`src/rtl/fetch_stage.sv`:
```
// Instruction-fetch stage of the 8-bit RISC pipeline: owns the PC, drives imem,
// loads the FE/DE register and resolves branches held in FE/DE using the Z/N flags.
module fetch_stage #(
   parameter int              PC_W      = 8,
   parameter logic [PC_W-1:0] RESET_PC  = 8'h00,
   parameter logic [15:0]     NOP_WORD  = 16'h0000,
   parameter logic [15:0]     HALT_WORD = 16'h0FFF
) (
   input  logic              clk,
   input  logic              reset_input,
   input  logic              stall,
   input  logic              Z_input,
   input  logic              N_input,
   input  logic [15:0]       imem_data,
   output logic [PC_W-1:0]   imem_addr,
   output logic [PC_W+15:0]  FEDE_output,
   output logic [PC_W-1:0]   pc_out,
   output logic              branch_taken,
   output logic              halted
);

   typedef enum logic [1:0] {
      BOOT = 2'd0,
      RUN  = 2'd1,
      HALT = 2'd2
   } state_t;

   state_t            state_q, state_d;
   logic [PC_W-1:0]   pc_q, pc_d;
   logic [PC_W+15:0]  fede_q, fede_d;
   logic              halted_q, halted_d;
   logic [3:0]        br_op;
   logic [PC_W-1:0]   br_target;
   logic              cond_met;
   logic              take;

   assign br_op     = fede_q[15:12];
   assign br_target = fede_q[PC_W-1:0];

   // Branch condition decode on the instruction currently sitting in FE/DE.
   always_comb begin
      cond_met = 1'b0;
      case (br_op)
         4'b1001: cond_met = 1'b1;
         4'b1010: cond_met = Z_input;
         4'b1011: cond_met = N_input;
         4'b1100: cond_met = !Z_input;
         default: cond_met = 1'b0;
      endcase
   end

   assign take = (state_q == RUN) && !stall && cond_met;

   always_comb begin
      state_d = state_q;
      pc_d    = pc_q;
      fede_d  = fede_q;
      case (state_q)
         BOOT: state_d = RUN;
         RUN: begin
            if (!stall) begin
               if (cond_met) begin
                  // Redirect and squash the wrong-path fetch with a bubble.
                  pc_d   = br_target;
                  fede_d = {pc_q, NOP_WORD};
               end else if (fede_q[15:0] == HALT_WORD) begin
                  state_d = HALT;
                  fede_d  = {pc_q, NOP_WORD};
               end else begin
                  fede_d = {pc_q, imem_data};
                  pc_d   = pc_q + PC_W'(1);
               end
            end
         end
         HALT: fede_d = {pc_q, NOP_WORD};
         default: state_d = BOOT;
      endcase
      halted_d = (state_d == HALT);
   end

   always_ff @(posedge clk or negedge reset_input) begin
      if (!reset_input) begin
         state_q  <= BOOT;
         pc_q     <= RESET_PC;
         fede_q   <= {RESET_PC, NOP_WORD};
         halted_q <= 1'b0;
      end else begin
         state_q  <= state_d;
         pc_q     <= pc_d;
         fede_q   <= fede_d;
         halted_q <= halted_d;
      end
   end

   assign imem_addr    = pc_q;
   assign pc_out       = pc_q;
   assign FEDE_output  = fede_q;
   assign branch_taken = take;
   assign halted       = halted_q;

endmodule

```
`config.mk`:
```
export PLATFORM = asap7
export DESIGN_NAME = fetch_stage
export DESIGN_NICKNAME = d
export VERILOG_FILES = /design/src/rtl/fetch_stage.sv
export SDC_FILE = /design/constraint.sdc
export NUM_CORES = 1
export LEC_CHECK = 0
export ABC_AREA = 1
export BUFFER_PORTS_ARGS = -buffer_cell BUFx4_ASAP7_75t_R
export CORE_UTILIZATION = 55
export CORNER = TC
export CTS_BUF_LIST = BUFx4_ASAP7_75t_R BUFx8_ASAP7_75t_R BUFx16f_ASAP7_75t_R
export CTS_CLUSTER_SIZE = 16
export DETAILED_ROUTE_END_ITERATION = 10
export PLACE_DENSITY = 0.88
export SYNTH_ARGS = -nofsm -noshare
export SYNTH_HDL_FRONTEND = slang
export SYNTH_SLANG_ARGS = --single-unit
```
`constraint.sdc`:
```
# times in ps, capacitances in fF
create_clock -name clk -period 412 [get_ports clk]
set_clock_uncertainty 20 [all_clocks]
set_input_delay 82.4 -clock clk [delete_from_list [all_inputs] [get_ports clk]]
set_output_delay 82.4 -clock clk [all_outputs]
set_load 2 [all_outputs]
```
**Word level (Yosys, flattened, before mapping)**

Index checks and enable logic that the tools add are counted.

- Bits in registers: 35
- Input bits: 21
- Output and inout bits: 42
- Logic and storage cells: 35

- Add/subtract/negate cells: 1
- Eq/ne operators: 10
- Multiplexer cells: 11
- Bitwise gates (word level): 1
- Reductions and logical operators: 8

Operators with widths:

| kind | number |
|---|---|
| 24-bit one-hot mux with 2 select lines | 1 |
| 16-bit two-way mux | 2 |
| 24-bit two-way mux | 1 |
| 16-bit by 12-bit equality test with 1-bit output, second input constant | 1 |
| 4-bit equality test, second input constant | 4 |
| 8-bit two-way mux | 2 |
| 8-bit by 1-bit adder with 8-bit output, second input constant | 1 |
| 2-bit two-way mux | 3 |
| 2-bit one-hot mux with 3 select lines | 1 |
| 2-bit equality test, second input constant | 2 |
| 2-bit inequality test, second input constant | 2 |
| 1-bit one-hot mux with 4 select lines | 1 |
| 3-bit AND reduction | 1 |
| 2-bit by 1-bit equality test with 1-bit output, second input constant | 1 |
| 1-bit logical AND | 2 |
| 1-bit logical NOT | 2 |
| 2-bit logical NOT | 1 |
| 2-bit AND reduction | 1 |
| 2-bit nonzero test | 1 |
| 1-bit NOT | 1 |

**Logic depth before layout (Yosys ltp)**

Gate-level depths: netlist of run 1.

- Depth in word-level cells: 6
- Gate-level depth with buffers: 9
- Depth with buffers taken out: 7

**Worst setup path before layout of run 1**

No wires, ideal clock.

- Path type: register to output
- Start point: register fede_q[13] (netlist: FEDE_output[13])
- End point: output branch_taken
- Data arrival time: 196.6 ps
- Required time: 309.6 ps
- Slack: 113.0 ps
- Stages on the path, launching flop included: 7
- Buffers on the path: 1
- Cells stage by stage: DFFASRHQNx1 -> BUFx12f -> NAND2x2 -> NOR2x1 -> OA21x2 -> NAND2x2 -> NOR2x1

- Longest elaborated chain between the ends: 3
- Elaborated cells between the ends (all ways): 6
- Those cells by class: 4 x eq/ne; 1 x mux; 1 x reduce/logical

RTL lines:

| element | RTL line | RTL |
|---|---|---|
| start, declared | 30 | `logic [PC_W+15:0] fede_q, fede_d;` |
| start signal, assigned | 85 | `fede_q <= {RESET_PC, NOP_WORD};` |
| 4-bit equality test | 43 | `case (br_op)` |
| 1-bit one-hot mux with 4 select lines * | 43 |  |
| 1-bit logical AND * | 52 | `assign take = (state_q == RUN) && !stall && cond_met;` |
| end, declared | 18 | `output logic branch_taken,` |

Mark *: on every way between the ends. The rest lies on a longest branch, timed or not.

**Worst setup path after layout of run 1**

- Start point: register fede_q[12] (netlist: FEDE_output[12])
- End point: output branch_taken

Same word-level chain as after synthesis.

==> reports/metrics.csv, run 1 <==
metric,value,unit
Ys Warns,1,
outcome,"finished, final reports clean",
Rows,27,
CTS buffer count,5,
Starting DRT DRC Count,20,
DP HPWL,437,um
Total Routing Usage GR,7.99,%
"slowest stage delay, CP",70,ps
post-synthesis simple-gate area fraction,23.3,%
post-synthesis cell area,32.0,sq um
register area share after synthesis,40.3,%
largest net degree at the start of global routing,35,
Tmin final,393,ps
crit end category,output pin,
grt ovf,0,
DIE AREA,92.7,sq um
nets,348,
startpoint types,flip-flop,
CTS Sinks,34,
PwrDens,9670,mW/mm^2
I/O pins,63,
share of cells above drive strength 1,29.3,%
number of diodes,0,
main combinational cell family by area after synthesis,simple AND/OR/NAND/NOR gates,
FF-to-FF setup slack,102,ps
setup_tns,0,ps
Initial Utilization,58.0,%
CP Cell Sequence,"BUFx6f, NAND2x2, NOR2x1, OA21x2, NAND2x2, NOR2x1, BUFx4",
crit-path max FO,8,
Min-Delay Path Class,primary input to asynchronous set/reset pin,
slowest library cell on the worst path,DFFASRHQNx1,
leak pwr,27.7,nW
CTS max path bufs,2,
DRC violations left,0,
Fin. Hold Viols,0,
Max Clock Freq,2.54,GHz
register bit total from synthesis,34,
insertion delay to the later sink of the worst-skew pair,55,ps
critical path's top delay family,simple AND/OR/NAND/NOR gates,
number of global-route vias before repair,2101,
Core ar.,55.1,sq um
Worst Tran Pin Value,90.4,ps
"Hold-fix buffers, CTS",0,
Setup CP Type,flip-flop to output pin,
Mean Syn Cell Area,0.131,sq um
Netlist cell types,26,
Peak VDD IR,1.84,mV
Buffers on Ports,62,
Wirelength per Cell,1.42,um
GPL Wtd Cong,0.524,
CTS tree,done,
max cap viols,0,
complex-gate fraction of the synthesized area,18.8,%
"CTS clk-pin slew, worst paths",21,ps
Final Routed Wirelength,544,um
Via density,5.57,
total number of vias,2127,
Worst EP arrival,291,ps
XOR/XNOR Fraction of Synth Area,1.50,%
die width,9.63,um
die height,9.63,um
global-route wire length before repair,922,um
Slew HR,71.7,%
"FFs w/ async S/R, synth",100,%
RSZ-0062 raised after global routing,no,
Fillers,270,
"Setup violations, final",0,
Synth Instances,245,
"Period Utilization, post-route",95.5,%
area delta synth->final,26.1,%
post-synthesis adder-cell area fraction,0,%
CP Buf/Inv Count,2,
iteration count of the initial detailed-routing pass,3,
Synth Flop Type,DFFASRHQNx1,
CP Data Required Time,310,ps
"Slew Viols, Final",0,
total power,0.000390,W
htree depth,2,
Detail Route Antenna Nets,0,
root buffer cell,BUFx4,
[cell usage in the layout, fill, tap and decap left out, types with 4 or more instances in the layout]
| cell | synthesis | layout |
|---|---|---|
| AO21x1 | 9 | 9 |
| AOI21x1 | 10 | 10 |
| BUFx3 | 1 | 4 |
| BUFx4 | 0 | 67 |
| DFFASRHQNx1 | 34 | 34 |
| INVx1 | 44 | 44 |
| INVx2 | 7 | 8 |
| NAND2x1 | 30 | 30 |
| NAND2x2 | 4 | 4 |
| NAND3x1 | 8 | 8 |
| NOR2x1 | 27 | 27 |
| OAI21x1 | 32 | 32 |
| TIEHIx1 | 1 | 34 |
[final cells by class]
class / instances / area (sq um) / share of cell area [%]
clock inverter: 2 / 0.146 / 0.362
multi-input combinational: 131 / 14.0 / 34.6
inverter: 53 / 2.62 / 6.51
clock buffer: 6 / 0.685 / 1.70
tap: 54 / 1.57 / 3.90
sequential: 34 / 12.9 / 32.0
timing repair buffer: 68 / 6.97 / 17.3
tie: 34 / 1.49 / 3.69
[worst register-to-register path, delay by kind of cell (launching register included)]
family                 cells  stage delay (ps)
buffers and inverters      4              119
flip-flops                 1               65
AND/OR/NAND/NOR            3               63
AO/OA/AOI/OAI              2               37
[routing by layer]
layer  wire, um  vias to the layer above  GRT usage, %
M7            0                        -             0
M6            0                        0             0
M5           24                        0          2.89
M4           72                       33          4.67
M3          276                      131          16.5
M2          171                     1111          15.2
M1            -                      852             -
[flip-flops by register name, indices dropped and copies added, names as in the netlist]
signal and count:
FEDE_output 24, imem_addr 8, state_q 1, halted 1
[metrics by stage]
step | std cells | hold WS (ps) | setup WS [ps] | area, sq um | utilization (%)
finish | 382 | 15.6 | 18.7 | 40.3 | 73.2
global route | 382 | 17.9 | 9.33 | 40.3 | 73.2
CTS | 381 | 19.2 | 1.73 | 40.2 | 72.9
detailed placement | 370 | 49.7 | 59.1 | 39.1 | 70.9
global placement | 370 | 49.7 | 61.2 | 39.1 | 70.9
floorplan | 278 | 41.2 | 113 | 33.4 | -
[cells in the mapped netlist, types with 2 or more instances]
| master | number | area [sq um] |
|---|---|---|
| DFFASRHQNx1 | 34 | 12.9 |
| BUFx12f | 2 | 0.525 |
| BUFx2 | 20 | 1.46 |
| NAND2x2 | 4 | 0.583 |
| INVx8 | 2 | 0.292 |
| XOR2x2 | 2 | 0.321 |
| NAND3x1 | 8 | 1.28 |
| INVx1 | 44 | 1.92 |
| BUFx6f | 2 | 0.292 |
| NOR2x1 | 27 | 2.36 |
| OA21x2 | 2 | 0.204 |
| INVx2 | 7 | 0.408 |
| AOI21x1 | 10 | 1.17 |
| NAND2x1 | 30 | 2.62 |
| AO21x1 | 9 | 0.787 |
| OAI21x1 | 32 | 3.73 |
[worst paths after layout]
path | from | to | cells after the start
max | FEDE_output[12] | branch_taken | 7
min | reset_input | FEDE_output[14] | 1
max reg2reg | FEDE_output[13] | imem_addr[2] | 9
min reg2reg | FEDE_output[21] | FEDE_output[21] | 2
max in group asynchronous | reset_input | imem_addr[0] | 1
min in group clk | imem_data[8] | FEDE_output[8] | 3
[what timing repair did]
action | CTS | global route
setup buffers | 3 | 1
resized for setup | 0 | 0
endpoints found under the setup margin | 1 | 1
endpoints found under the hold margin | 0 | 0
[where the power goes]
part           leakage [nW]  internal [W]  switching [W]   total, W
logic                  21.0     0.0000929       0.000101   0.000194
clock network         0.989     0.0000318      0.0000334  0.0000651
registers              5.73      0.000110      0.0000208   0.000131
[cell families after synthesis]
family | count (synthesis)
XOR/XNOR | 3
other | 1
AND/OR/NAND/NOR | 74
buffers and inverters | 79
AO/OA/AOI/OAI | 54
flip-flops | 34
Note: power is estimated with default switching activity, not from simulation.
==> run 2: changes to the inputs <==
- MAX_ROUTING_LAYER: unset -> M5
==> reports/metrics.csv, run 2 (synthesis gave the netlist of run 1 again) <==
metric,value,unit,change
outcome,"finished, final reports clean",,unchanged
most frequent cells in the layout,"67 x BUFx4, 44 x INVx1, 34 x DFFASRHQNx1, 34 x TIEHIx1, 32 x OAI21x1",,unchanged
setup_tns,0,ps,unchanged
post-CTS sizing,0,,unchanged
Via density,5.54,,was 5.57
Wirelength per Cell,1.40,um,was 1.42 um
Worst Tran Pin Value,91.2,ps,was 90.4 ps
Max Clock Freq,2.50,GHz,was 2.54 GHz
Fin. Hold Viols,0,,unchanged
Initial Utilization,58.0,%,unchanged
"leading cell type in the layout, fill and taps excluded",BUFx4,,unchanged
"Setup violations, final",0,,unchanged
routed wl M4,65,um,was 72 um
WL M3,271,um,was 276 um
share of cells above drive strength 1,30.7,%,was 29.3%
Rows,27,,unchanged
iteration count of the initial detailed-routing pass,2,,was 3
htree depth,2,,unchanged
RSZ-0062 raised after global routing,no,,unchanged
Tmin final,399,ps,was 393 ps
"Hold-fix buffers, CTS",0,,unchanged
Starting DRT DRC Count,17,,was 20
die width,9.63,um,unchanged
Slew HR,71.5,%,was 71.7%
PwrDens,9620,mW/mm^2,was 9670 mW/mm^2
crit end category,output pin,,unchanged
r2r endpoint,imem_addr[2],,unchanged
max cap viols,0,,unchanged
root buffer cell,BUFx4,,unchanged
"slowest stage delay, CP",78,ps,was 70 ps
CTS buffer count,5,,unchanged
Buffers on Ports,62,,unchanged
leak pwr,28.7,nW,was 27.7 nW
largest net degree at the start of global routing,35,,unchanged
global-route wire length before repair,915,um,was 922 um
Multi-input gate area,14.0,sq um,unchanged
startpoint types,flip-flop,,unchanged
number of diodes,0,,unchanged
register area,12.9,sq um,unchanged
Fillers,279,,was 270
stages on the worst setup path,8,,was 7
wl on M2,181,um,was 171 um
DP HPWL,437,um,about the same
number of global-route vias before repair,2059,,was 2101
CTS tree,done,,unchanged
CP Cell Sequence,"BUFx3, INVx8, OAI21x1, NAND2x1, OR2x6, NAND2x2, NOR2x1, BUFx4",,"was BUFx6f, NAND2x2, NOR2x1, OA21x2, NAND2x2, NOR2x1, BUFx4"
CP Data Required Time,310,ps,about the same
Peak VDD IR,1.84,mV,about the same
CTS max path bufs,2,,unchanged
FF-to-FF setup slack,98,ps,was 102 ps
"Slew Viols, Final",0,,unchanged
reg2reg start,FEDE_output[13],,unchanged
insertion delay to the later sink of the worst-skew pair,55,ps,about the same
grt ovf,0,,unchanged
PnR worst setup slack,12.6,ps,was 18.7 ps
Core ar.,55.1,sq um,unchanged
setup slack at placement,58.0,ps,was 59.1 ps
Min-Delay Path Class,primary input to asynchronous set/reset pin,,unchanged
FF-to-FF path depth,9,,unchanged
"CTS clk-pin slew, worst paths",22,ps,was 21 ps
I/O pins,63,,unchanged
slowest library cell on the worst path,DFFASRHQNx1,,unchanged
CTS Sinks,34,,unchanged
Final Routed Wirelength,545,um,was 544 um
die height,9.63,um,unchanged
Detail Route Antenna Nets,0,,unchanged
Setup CP Type,flip-flop to output pin,,unchanged
"Period Utilization, post-route",97.0,%,was 95.5%
critical path's top delay family,simple AND/OR/NAND/NOR gates,,unchanged
DIE AREA,92.7,sq um,unchanged
Worst EP arrival,297,ps,was 291 ps
area delta synth->final,28.0,%,was 26.1%
GPL Wtd Cong,0.545,,was 0.524
Hold WS,15.2,ps,was 15.6 ps
Total Routing Usage GR,10.4,%,was 7.99%
total number of vias,2157,,was 2127
CP Buf/Inv Count,3,,was 2
crit-path max FO,8,,unchanged
nets,355,,was 348
DRC violations left,0,,unchanged
max reg flops,24,,unchanged
## run 2: power by group
group	switching, W	internal [W]	leakage (nW)	total, W
Clock	0.0000338	0.0000318	0.989	0.0000656
Sequential	0.0000211	0.000110	5.73	0.000131
Combinational	0.000101	0.0000959	22.0	0.000197
## run 2: worst max path at each step
stage	from	slack, ps	endpoint
2_1_floorplan	FEDE_output[13]	113	branch_taken
3_3_place_gp	FEDE_output[13]	61	branch_taken
3_5_place_dp	FEDE_output[13]	58	branch_taken
4_1_cts	FEDE_output[12]	0.6	branch_taken
5_1_grt	FEDE_output[12]	3	branch_taken
6_report	FEDE_output[12]	13	branch_taken
## run 2: per-layer routing
metal,global-route usage (%),vias to the layer above,share of wire (%)
M6,-,0,0
M3,16.1,134,50
M7,-,-,0
M1,-,866,-
M2,15.9,1124,33
M4,4.08,33,12
M5,3.03,0,4.8
## run 2: metrics by stage
stage	std cells	instance area [sq um]	total power (W)	utilization, %
2_1_floorplan	278	33.4	0.000279	-
3_3_place_gp	370	39.1	0.000324	70.9
3_5_place_dp	370	39.1	0.000326	70.9
4_1_cts	381	40.2	0.000392	72.9
5_1_grt	389	40.9	0.000409	74.3
6_report	389	40.9	0.000394	74.3
## run 2: final cells by class
type,instances,area share [%]
timing repair buffer,75,18.5
inverter,53,6.41
clock buffer,6,1.67
tie,34,3.63
clock inverter,2,0.356
sequential,34,31.5
multi-input combinational,131,34.1
tap,54,3.85
## run 2: what timing repair did
item / 4_1_cts / 5_1_grt
pin swaps: 0 / 1
gates cloned: 0 / 0
setup buffers: 3 / 8
hold endpoints to repair: 0 / 0
setup endpoints to repair: 1 / 1
==> run 3: changes to the inputs <==
- ABC_CLOCK_PERIOD_IN_PS: unset -> 412
- CTS_CLUSTER_DIAMETER: unset -> 10
- RECOVER_POWER: unset -> 50
==> reports/metrics.csv, run 3 (synthesis gave the netlist of run 1 again) <==
metric,value,unit,change
Setup CP Type,flip-flop to output pin,,unchanged
most frequent cells in the layout,"66 x BUFx4, 49 x INVx1, 34 x DFFASRHQNx1, 34 x TIEHIx1, 32 x OAI21x1",,"was 67 x BUFx4, 44 x INVx1, 34 x DFFASRHQNx1, 34 x TIEHIx1, 32 x OAI21x1"
Peak VDD IR,1.83,mV,was 1.84 mV
RSZ-0062 raised after global routing,no,,unchanged
crit end category,output pin,,unchanged
Max Clock Freq,2.50,GHz,about the same
CP Data Required Time,310,ps,about the same
CTS Sinks,34,,unchanged
"Setup violations, final",0,,unchanged
Wirelength per Cell,1.40,um,unchanged
Total Routing Usage GR,10.4,%,unchanged
max reg flops,24,,unchanged
"Slew Viols, Final",0,,unchanged
die width,9.63,um,unchanged
placed cell area,39.1,sq um,unchanged
max cap viols,0,,unchanged
r2r endpoint,imem_addr[2],,unchanged
Detail Route Antenna Nets,0,,unchanged
DRC violations left,0,,unchanged
Slew HR,53.1,%,was 71.5%
setup_tns,0,ps,unchanged
number of diodes,0,,unchanged
Fin. Hold Viols,0,,unchanged
Hold WS,26.7,ps,was 15.2 ps
Via density,5.54,,unchanged
Worst EP arrival,297,ps,about the same
nets,355,,unchanged
design area,40.8,sq um,was 40.9 sq um
FF-to-FF setup slack,92,ps,was 98 ps
CTS max path bufs,2,,unchanged
"leading cell type in the layout, fill and taps excluded",BUFx4,,unchanged
share of cells above drive strength 1,29.3,%,was 30.7%
reg2reg start,FEDE_output[13],,unchanged
Rows,27,,unchanged
insertion delay to the later sink of the worst-skew pair,55,ps,about the same
outcome,"finished, final reports clean",,unchanged
iteration count of the initial detailed-routing pass,2,,unchanged
htree depth,2,,unchanged
root buffer cell,BUFx4,,unchanged
Min-Delay Path Class,primary input to asynchronous set/reset pin,,unchanged
CTS tree,done,,unchanged
DIE AREA,92.7,sq um,unchanged
post-CTS sizing,0,,unchanged
Fillers,287,,was 279
number of global-route vias before repair,2059,,unchanged
Tmin final,400,ps,was 399 ps
CTS buffer count,5,,unchanged
Worst Tran Pin Value,150,ps,was 91.2 ps
Buffers on Ports,62,,unchanged
total number of vias,2157,,unchanged
"CTS clk-pin slew, worst paths",22,ps,about the same
"Hold-fix buffers, CTS",0,,unchanged
"Period Utilization, post-route",97.0,%,about the same
DP HPWL,437,um,unchanged
PwrDens,9630,mW/mm^2,was 9620 mW/mm^2
crit-path max FO,8,,unchanged
Initial Utilization,58.0,%,unchanged
GPL Wtd Cong,0.545,,unchanged
global-route wire length before repair,915,um,unchanged
FF-to-FF path depth,9,,unchanged
startpoint types,flip-flop,,unchanged
grt ovf,0,,unchanged
Starting DRT DRC Count,17,,unchanged
die height,9.63,um,unchanged
largest net degree at the start of global routing,35,,unchanged
area delta synth->final,27.6,%,was 28.0%
Core ar.,55.1,sq um,unchanged
Final Routed Wirelength,545,um,unchanged
I/O pins,63,,unchanged
leak pwr,28.5,nW,was 28.7 nW
## run 3: worst max path at each step
stage | from | to | slack (ps) | cells past startpoint
finish | FEDE_output[12] | branch_taken | 12 | 8
global route | FEDE_output[12] | branch_taken | 3 | 8
CTS | FEDE_output[12] | branch_taken | 0.6 | 6
detailed placement | FEDE_output[13] | branch_taken | 58 | 6
global placement | FEDE_output[13] | branch_taken | 61 | 6
floorplan | FEDE_output[13] | branch_taken | 113 | 6
## run 3: repair_timing
item	4_1_cts	5_1_grt
setup buffers	3	8
pin swaps	0	1
setup endpoints to repair	1	1
## run 3: where the power goes
part | total, W | internal, W | switching [W]
combinational | 0.000196 | 0.0000954 | 0.000101
clock | 0.0000656 | 0.0000318 | 0.0000338
sequential | 0.000131 | 0.000110 | 0.0000206
total | 0.000393 | 0.000238 | 0.000155
## run 3: routing by layer
| metal | global-route usage (%) | vias to the layer above | routed length (um) |
|---|---|---|---|
| M7 | - | - | 0 |
| M6 | - | 0 | 0 |
| M5 | 3.03 | 0 | 26 |
| M4 | 4.08 | 33 | 65 |
| M3 | 16.1 | 134 | 271 |
| M2 | 15.9 | 1124 | 181 |
| M1 | - | 866 | - |
## run 3: worst max-delay path, stage by stage, from the launching register on
cell,delay [ps]
DFFASRHQNx1,78
BUFx3,33
INVx8,9
OAI21x1,8
NAND2x1,12
OR2x6,30
NAND2x2,25
NOR2x1,15
BUFx4,30
## run 3: area by class of cell
cell class                 instances  area, sq um  share of cell area (%)
tie                               34         1.49                    3.64
inverter                          53         2.55                    6.25
multi-input combinational        131         14.0                    34.2
tap                               54         1.57                    3.86
sequential                        34         12.9                    31.6
clock buffer                       6        0.685                    1.68
timing repair buffer              75         7.52                    18.4
clock inverter                     2        0.146                   0.357
## run 3: per-stage QoR
stage / setup WS (ps) / total power, W / instances / util (%)
2_1_floorplan: 113 / 0.000279 / 278 / -
3_3_place_gp: 61.1 / 0.000324 / 370 / 70.9
3_5_place_dp: 58.0 / 0.000326 / 370 / 70.9
4_1_cts: 0.608 / 0.000392 / 381 / 72.9
5_1_grt: 2.97 / 0.000408 / 389 / 74.0
6_report: 12.4 / 0.000393 / 389 / 74.0
